File: config.mk
export PLATFORM = asap7
export DESIGN_NAME = dual_issue_scheduler
export DESIGN_NICKNAME = d
export VERILOG_FILES = /design/src/rtl/dual_issue_scheduler.sv
export SDC_FILE = /design/constraint.sdc
export NUM_CORES = 1
export LEC_CHECK = 0
export BUFFER_PORTS_ARGS = -buffer_cell BUFx2_ASAP7_75t_R
export CAP_MARGIN = 0
export CORE_MARGIN = 2.5
export CORE_UTILIZATION = 45
export CORNER = TC
export DETAILED_ROUTE_END_ITERATION = 10
export PLACE_DENSITY = 0.68
export SLEW_MARGIN = 40
export SYNTH_ARGS = -nofsm -noshare
export SYNTH_HDL_FRONTEND = slang
export SYNTH_SLANG_ARGS = --single-unit
File: constraint.sdc
# times in ps, capacitances in fF
create_clock -name clk -period 840 [get_ports clk]
set_input_delay 168 -clock clk [delete_from_list [all_inputs] [get_ports clk]]
set_output_delay 168 -clock clk [all_outputs]
set_load 2 [all_outputs]
File: src/rtl/dual_issue_scheduler.sv
// dual_issue_scheduler
//   In-order instruction buffer feeding two ALU issue slots. Each cycle the
//   head instruction issues alone, or the head pair issues together when the
//   younger one is an independent R-type op the slot-1 ALU supports.
//   Counts dual-issue cycles (saturating) for performance monitoring.
// Ports:
//   clk, reset_n            clock (rising edge), async active-low reset
//   in_valid/in_ready/in_ins fetch handshake into the buffer
//   stall                   hold issue registers and buffer head
//   flush                   drop everything buffered and held in the slots
//   iss0_valid/iss0_ins     slot 0 (older instruction)
//   iss1_valid/iss1_ins     slot 1 (younger instruction)
//   dual_cnt                saturating count of paired issue cycles
module dual_issue_scheduler #(
  parameter int unsigned DEPTH = 4,
  parameter int unsigned CNT_W = 16
) (
  input  logic             clk,
  input  logic             reset_n,
  input  logic             in_valid,
  output logic             in_ready,
  input  logic [31:0]      in_ins,
  input  logic             stall,
  input  logic             flush,
  output logic             iss0_valid,
  output logic [31:0]      iss0_ins,
  output logic             iss1_valid,
  output logic [31:0]      iss1_ins,
  output logic [CNT_W-1:0] dual_cnt
);

  localparam int unsigned AW = $clog2(DEPTH);
  localparam int unsigned CW = AW + 1;
  localparam logic [CW-1:0] FULL = CW'(DEPTH);

  logic [31:0]   mem [DEPTH];
  logic [AW-1:0] rd_ptr;
  logic [AW-1:0] wr_ptr;
  logic [CW-1:0] count;

  logic [31:0]   head;
  logic [31:0]   nxt;
  logic          push;
  logic          do_pair;
  logic          do_one;
  logic [CW-1:0] pops;

  // Slot 1 takes only independent add/sub/and/or/slt behind an ALU-class head.
  function automatic logic pairable(input logic [31:0] a, input logic [31:0] b);
    logic a_ok;
    logic b_ok;
    logic indep;
    logic fn_ok;
    a_ok  = (a[6:0] == 7'b0110011) || (a[6:0] == 7'b0010011);
    b_ok  = (b[6:0] == 7'b0110011);
    indep = (a[11:7] != b[19:15]) && (a[11:7] != b[24:20]) && (a[11:7] != b[11:7]);
    case ({b[14:12], b[31:25]})
      10'b000_0000000,
      10'b000_0100000,
      10'b111_0000000,
      10'b110_0000000,
      10'b010_0000000: fn_ok = 1'b1;
      default:         fn_ok = 1'b0;
    endcase
    return a_ok && b_ok && indep && fn_ok;
  endfunction

  assign in_ready = (count < FULL);
  assign head     = mem[rd_ptr];
  assign nxt      = mem[rd_ptr + AW'(1)];

  always_comb begin
    push    = in_valid && in_ready && !flush;
    do_pair = 1'b0;
    do_one  = 1'b0;
    pops    = '0;
    if (!stall && !flush) begin
      if (count >= CW'(2) && pairable(head, nxt)) begin
        do_pair = 1'b1;
        pops    = CW'(2);
      end else if (count >= CW'(1)) begin
        do_one = 1'b1;
        pops   = CW'(1);
      end
    end
  end

  // Storage needs no reset: count gates every read.
  always_ff @(posedge clk) begin
    if (push) mem[wr_ptr] <= in_ins;
  end

  always_ff @(posedge clk or negedge reset_n) begin
    if (!reset_n) begin
      count      <= '0;
      rd_ptr     <= '0;
      wr_ptr     <= '0;
      iss0_valid <= 1'b0;
      iss1_valid <= 1'b0;
      iss0_ins   <= '0;
      iss1_ins   <= '0;
      dual_cnt   <= '0;
    end else if (flush) begin
      count      <= '0;
      rd_ptr     <= '0;
      wr_ptr     <= '0;
      iss0_valid <= 1'b0;
      iss1_valid <= 1'b0;
    end else begin
      // Pointer width is log2(DEPTH), so truncating the add wraps modulo DEPTH.
      count  <= count + CW'(push) - pops;
      wr_ptr <= wr_ptr + AW'(push);
      rd_ptr <= rd_ptr + AW'(pops);
      if (!stall) begin
        iss0_valid <= do_pair || do_one;
        iss1_valid <= do_pair;
        if (do_pair || do_one) iss0_ins <= head;
        if (do_pair) iss1_ins <= nxt;
        if (do_pair && dual_cnt != '1) dual_cnt <= dual_cnt + CNT_W'(1);
      end
    end
  end

endmodule

==> results of run 1 <==
[cell usage after synthesis (7+ instances only)]
| cell type | instances | area share [%] |
|---|---|---|
| AOI21x1 | 22 | 1.6 |
| XNOR2x2 | 24 | 2.4 |
| DFFASRHQNx1 | 89 | 21 |
| OR4x1 | 10 | 0.63 |
| NOR3x1 | 7 | 0.69 |
| XNOR2x1 | 9 | 0.97 |
| INVx1 | 136 | 3.7 |
| NOR2x1 | 145 | 7.8 |
| OR3x1 | 33 | 1.8 |
| NAND2x1 | 83 | 4.5 |
| OR2x2 | 41 | 2.2 |
| OA211x2 | 70 | 5.0 |
| BUFx2 | 60 | 2.7 |
| AND3x1 | 18 | 0.97 |
| AO21x1 | 163 | 8.8 |
| OA21x2 | 60 | 3.8 |
| DFFHQNx1 | 128 | 23 |
| AND2x2 | 50 | 2.7 |
[routing by layer]
metal / global-route usage [%] / vias to the layer above / routed length (um)
M7: 0 / - / 0
M6: 0 / 0 / 0
M5: 1.82 / 0 / 131
M4: 2.23 / 89 / 335
M3: 12.6 / 538 / 1500
M2: 17.8 / 6002 / 1520
M1: - / 4249 / -
[final timing paths]
kind                                          from                        to  cells past startpoint
min in group asynchronous                  reset_n   dual_cnt[7]$_DFFE_PN0P_                      1
setup / recovery               rd_ptr[0]$_DFF_PN0_        count[2]$_DFF_PN0_                     13
setup reg to reg               rd_ptr[0]$_DFF_PN0_        count[2]$_DFF_PN0_                     13
max in group asynchronous                  reset_n  iss0_ins[13]$_DFFE_PN0P_                      4
hold reg to reg            iss1_ins[3]$_DFFE_PN0P_   iss1_ins[3]$_DFFE_PN0P_                      1
hold / removal             iss1_ins[3]$_DFFE_PN0P_   iss1_ins[3]$_DFFE_PN0P_                      1
[layout by cell type, fill, tap and decap left out, types with 5 or more instances in the layout]
cell type / n
BUFx3: 10
OR3x1: 33
XNOR2x1: 9
NAND2x1: 83
DFFHQNx1: 128
BUFx8: 24
BUFx4: 7
AND2x2: 50
XNOR2x2: 24
AO21x1: 163
AND4x1: 6
AND3x1: 18
TIEHIx1: 89
INVx1: 139
OA21x2: 60
BUFx4f: 5
BUFx2: 128
OR2x2: 41
NOR3x1: 7
OR4x1: 10
AO211x2: 6
NOR2x1: 145
BUFx16f: 8
AOI21x1: 22
DFFASRHQNx1: 89
OA211x2: 70
[flip-flops by register name (all words and copies together), names as in the netlist]
name	cells
wr_ptr	2
iss1_valid	1
iss1_ins	32
mem	128
rd_ptr	2
iss0_ins	32
iss0_valid	1
count	3
dual_cnt	16
[worst register-to-register path: stages (launching register included)]
cell,delay [ps]
DFFASRHQNx1,68
BUFx3,58
NAND2x1,106
OAI22x1,24
OR5x1,50
NOR3x1,20
AND4x1,37
AND5x2,41
BUFx3,56
XNOR2x2,66
FAx1,24
XOR2x2,34
XNOR2x2,29
AND2x2,19
[cells by family after synthesis]
family / synth area share, %
DFF: 43.9
and+or+nand+nor: 22.8
xor gates and xnor gates: 3.75
AOI/OAI and AO/OA: 21.7
buffers and inverters: 7.71
other: 0.0270
adders and majority gates: 0.126
[power by group]
| part | switching (mW) | total [mW] | internal (mW) |
|---|---|---|---|
| clock | 0.105 | 0.240 | 0.134 |
| sequential | 0.0890 | 0.544 | 0.455 |
| combinational | 0.234 | 0.532 | 0.298 |
| total | 0.428 | 1.32 | 0.887 |
[cell type report]
class,instances,share of cell area (%)
Multi-Input combinational cell,782,42.7
Sequential cell,217,38.8
Timing Repair Buffer,143,7.41
Clock buffer,45,3.39
Inverter,138,3.32
Tap cell,138,2.20
Tie cell,89,2.12
Clock inverter,3,0.0716
==> flow_summary.toml, run 1 <==
[global_route]
overflow = 0
grt_pass1_wl_um = 5360
track_usage_pct = 7.03
grt_pass1_vias = 9586
grt_max_degree = 133

[critical_path]
cp-end-kind = "register"
critPathSlowestCell = "NAND2x1"
critPathMaxStageDelay_ps = 74
start_kind = "register"
crit_type = "reg2reg"
cpLargestDelayFamily = "simple AND/OR/NAND/NOR gates"
r2r_slack_ps = 192
path_buf_inv = 2
crit_chain = "BUFx3 -> NAND2x1 -> OAI22x1 -> OR5x1 -> NOR3x1 -> AND4x1 -> AND5x2 -> BUFx3 -> XNOR2x2 -> FAx1 -> XOR2x2 -> XNOR2x2 -> AND2x2"
critPathMaxFanout = 68
cp.arrival_ps = 728
crit_required_ps = 920

[detailed_routing]
drtAntennaViolNets = 0
routed_wl_um = 3480
drtPass1Iterations = 3
drc_errors = 0
via_per_inst = 7.00
wire_per_inst_um = 2.24
vias = 10900
drt_iter0_markers = 226

[clocking]
clk_latency_ps = 99
cts_root_buffer = "BUFx4"
clk_path_buf_depth = 3
postCtsSetupBuffers = 0
cts_tree = "done"
cts_sinks = 217
cts_resized = 0
numCtsBuffers = 26
htree_num_levels = 1
clk_pin_slew_ps = 16
cts_hold_buf = 0

[synth]
ys_warn_count = 1
ys_ff_latch = 217
syn_area_per_cell_sq_um = 0.133
netlist_area_sq_um = 162
ys_seq_area_share_pct = 43.9
syn_inst = 1213
synthArstFlopShare_pct = 41.0
synth_flop_cell = "DFFHQNx1"
synthDistinctLibCells = 39

[power_and_ir_drop]
leakage_nw = 152
vdd_drop_max_mv = 1.57
finalPower_mw = 1.32
powerDensity_nw_per_um2 = 7180

[cells_and_area]
seq_area_sq_um = 71.1
fillers = 1853
diodes = 0
multi_input_area_sq_um = 78.3
post-route-util_pct = 52.0
layout-drive-gt1-share_pct = 31.9
layout.cells.non_filler = 1555
area_growth_pct = 13.2
nNetsFinal = 1435
finalInstanceArea_sq_um = 183

[floorplanning]
pin_count = 120
initial_core_util_pct = 46.0
die_area_sq_um = 574
die_h_um = 24.0
coreArea_sq_um = 352
num_rows = 69
fp.dieW_um = 24.0

[timing]
post-route-period-util_pct = 77.1
period_needed_ps = 648
setup_viol = 0
slew_violations = 0
hold_ws_ps = 59.5
layout_setup_ws_ps = 192
rsz0062_at_grt = "false"
fmax_ghz = 1.54
finalHoldViolations = 0
skew_ps = 7.71
tns_ps = 0
slew_headroom_pct = 41.8
worst_slew_pin_slew_ps = 186

[place]
placed_cells = 1501
post-place-ws_ps = 205
gp_congestion = 0.563
dpl_cell_area_sq_um = 175
io_buffers = 119
dp_hpwl_um = 2540

[job]
drv_cap = 0

[outcome]
status = "complete, no violations"

[worst_hold_path]
min_path_type = "reg2reg"
(Power assumes the default switching activity.)
==> run 2, diff against run 1 <==
--- a/config.mk
+++ b/config.mk
@@ -5,13 +5,14 @@
 export SDC_FILE = /design/constraint.sdc
 export NUM_CORES = 1
 export LEC_CHECK = 0
+export ABC_AREA = 1
 export BUFFER_PORTS_ARGS = -buffer_cell BUFx2_ASAP7_75t_R
 export CAP_MARGIN = 0
 export CORE_MARGIN = 2.5
 export CORE_UTILIZATION = 45
 export CORNER = TC
 export DETAILED_ROUTE_END_ITERATION = 10
-export PLACE_DENSITY = 0.68
+export PLACE_DENSITY = 0.7
 export SLEW_MARGIN = 40
 export SYNTH_ARGS = -nofsm -noshare
 export SYNTH_HDL_FRONTEND = slang
==> constraint.sdc (replaced) <==
# times in ps, capacitances in fF
create_clock -name clk -period 520 [get_ports clk]
set_input_delay 104 -clock clk [delete_from_list [all_inputs] [get_ports clk]]
set_output_delay 104 -clock clk [all_outputs]
set_load 2 [all_outputs]
==> flow_summary.toml, run 2 <==
[place]
io_buffers = 119
placed_cells = 1638
dp_hpwl_um = 2770
gp_congestion = 0.560

[synth]
syn_area_per_cell_sq_um = 0.130
synth_common_cells = "249 x NOR2x1, 207 x AO21x1, 150 x INVx1"
synth_flop_cell = "DFFHQNx1"
yosysTopAreaCellShare_pct = 21.7
ys_warn_count = 1
synthDistinctLibCells = 38
netlist_area_sq_um = 172
synthArstFlopShare_pct = 41.0
syn_inst = 1321
ys_ff_latch = 217
ys_seq_area_share_pct = 41.4
synth_area_leaders = "DFFHQNx1 22%, DFFASRHQNx1 20%, NOR2x1 13%, AO21x1 11%, NAND2x1 4.8%"
yosysMostFrequentCell = "NOR2x1"
yosysTopAreaCell = "DFFHQNx1"

[timing]
slew_headroom_pct = 46.1
hold_ws_ps = 23.1
setup_viol = 0
finalHoldViolations = 0
fmax_ghz = 1.97
skew_ps = 8.23
post-route-period-util_pct = 97.5
period_needed_ps = 507
tns_ps = 0
slew_violations = 0
worst_slew_pin_slew_ps = 172
rsz0062_at_grt = "false"

[floorplanning]
die_h_um = 24.5
pin_count = 120
coreArea_sq_um = 374
fp.dieW_um = 24.5
num_rows = 71
die_area_sq_um = 602
initial_core_util_pct = 45.9

[power_and_ir_drop]
powerDensity_nw_per_um2 = 11600
p_seq_share_pct = 38.1
netSwitchingPower_mw = 0.822
leakage_nw = 162
swShare_pct = 36.2
internal_power_mw = 1.44
clkPwrFrac_pct = 18.9
pwr-share-comb_pct = 42.9
vdd_drop_max_mv = 3.15

[clocking]
cts_sinks = 217
cts_tree = "done"
numCtsBuffers = 27
clk_pin_slew_ps = 16
clk_path_buf_depth = 3
cts_root_buffer = "BUFx4"
clk_latency_ps = 101
htree_num_levels = 1

[critical_path]
cp-end-kind = "register"
start_kind = "register"
crit_type = "reg2reg"
crit_required_ps = 600
critPathMaxFanout = 16
reg2regPathDepth = 20
cp.arrival_ps = 587

[detailed_routing]
vias = 11600
drc_errors = 0
wire_per_inst_um = 2.22
route.layer.m2.wl_um = 1530
drtAntennaViolNets = 0
via_per_inst = 6.81
drtPass1Iterations = 4
wl_m3_um = 1750
routed_wl_um = 3760
wl_m4_um = 362
drt_iter0_markers = 255

[cells_and_area]
final_cell_mix = "249 x NOR2x1, 207 x AO21x1, 151 x INVx1"
largest_reg_flops = 128
post-route-util_pct = 52.2
fillers = 1961
area_growth_pct = 13.6
nNetsFinal = 1573
top_register = "mem"
layout-drive-gt1-share_pct = 24.1
diodes = 0
final_common_cell = "NOR2x1"
reg_top3 = "mem x128, iss0_ins x32, iss1_ins x32"
layout.cells.non_filler = 1697

[outcome]
status = "complete, no violations"

[worst_hold_path]
hold_depth = 2
min_path_type = "in2reg"

[global_route]
track_usage_pct = 7.35
grt_max_degree = 65
grt_pass1_vias = 10500
overflow = 0
grt_pass1_wl_um = 5840

[job]
drv_cap = 0
==> run 2: repair_timing <==
| action | CTS | global route |
|---|---|---|
| setup endpoints to repair | 1 | 19 |
| resized for setup | 0 | 2 |
| endpoints found under the hold margin | 0 | 4 |
| setup buffers | 1 | 2 |
| pin swaps | 0 | 3 |
| hold buffers | 0 | 3 |
==> run 2: cell type report <==
class                           count  area, sq um  area share (%)
Clock buffer                       45         6.90            3.53
Clock inverter                      4        0.262           0.135
Inverter                          153         6.78            3.47
Multi-Input combinational cell    871         86.6            44.4
Sequential cell                   217         71.1            36.4
Tap cell                          142         4.14            2.12
Tie cell                           89         3.89            2.00
Timing Repair Buffer              176         15.4            7.91
==> run 2: cells by family (layout without fill, tap and decap cells) <==
group / count (synthesis) / after routing / synth area share (%)
fa+ha+maj: 1 / 1 / 0.119
other cells: 1 / 89 / 0.0255
buf+inv: 232 / 378 / 8.12
flops: 217 / 217 / 41.4
xor+xnor: 37 / 37 / 3.47
compound gates: 374 / 374 / 22.0
simple gates: 459 / 459 / 24.9
==> run 2: final timing paths <==
path	end	slack, ps	start
min in group asynchronous	iss1_ins[2]$_DFFE_PN0P_	24	reset_n
max in group asynchronous	dual_cnt[14]$_DFFE_PN0P_	368	reset_n
setup / recovery	count[2]$_DFF_PN0_	13	rd_ptr[0]$_DFF_PN0_
hold reg to reg	iss1_ins[4]$_DFFE_PN0P_	56	iss1_ins[4]$_DFFE_PN0P_
hold / removal	count[2]$_DFF_PN0_	23	flush
setup reg to reg	count[2]$_DFF_PN0_	13	rd_ptr[0]$_DFF_PN0_
==> run 2: worst max-delay path: stages, from the launching register on <==
cell and delay [ps]:
DFFASRHQNx1 65, BUFx6f 27, BUFx6f 25, BUFx3 41, NAND3x1 31, NAND2x1 13, NOR2x1 19, NAND2x1 13
NOR2x1 12, NAND2x1 11, NOR2x1 12, NAND2x1 13, NOR2x1 16, AOI21x1 14, XOR2x2 40, INVx1 11
NAND2x1 15, FAx1 22, XOR2x2 38, XOR2x2 27, NOR2x1 9
==> run 2: power groups by stage <==
stage                     combinational [mW]  clock (mW)  sequential, mW
after CTS                              0.972       0.434           0.864
after global placement                 0.961           0           0.878
after global routing                    1.02       0.451           0.874
after floorplan                        0.815           0           0.857
after detailed placement               0.967           0           0.878
final                                  0.973       0.429           0.864
==> run 2: metal layers <==
| metal | vias up | global-route usage (%) |
|---|---|---|
| M1 | 4543 | - |
| M2 | 6358 | 17.3 |
| M3 | 559 | 14.3 |
| M4 | 98 | 2.43 |
| M5 | 2 | 1.67 |
| M6 | 0 | 0 |
| M7 | - | 0 |
==> run 2: stage by stage <==
| step | area [sq um] | power, mW | setup WS [ps] |
|---|---|---|---|
| after floorplan | 176 | 1.67 | 38.9 |
| after global placement | 186 | 1.84 | 6.44 |
| after detailed placement | 186 | 1.84 | 3.10 |
| after CTS | 194 | 2.27 | 6.61 |
| after global routing | 195 | 2.35 | 0.956 |
| final | 195 | 2.27 | 13.2 |
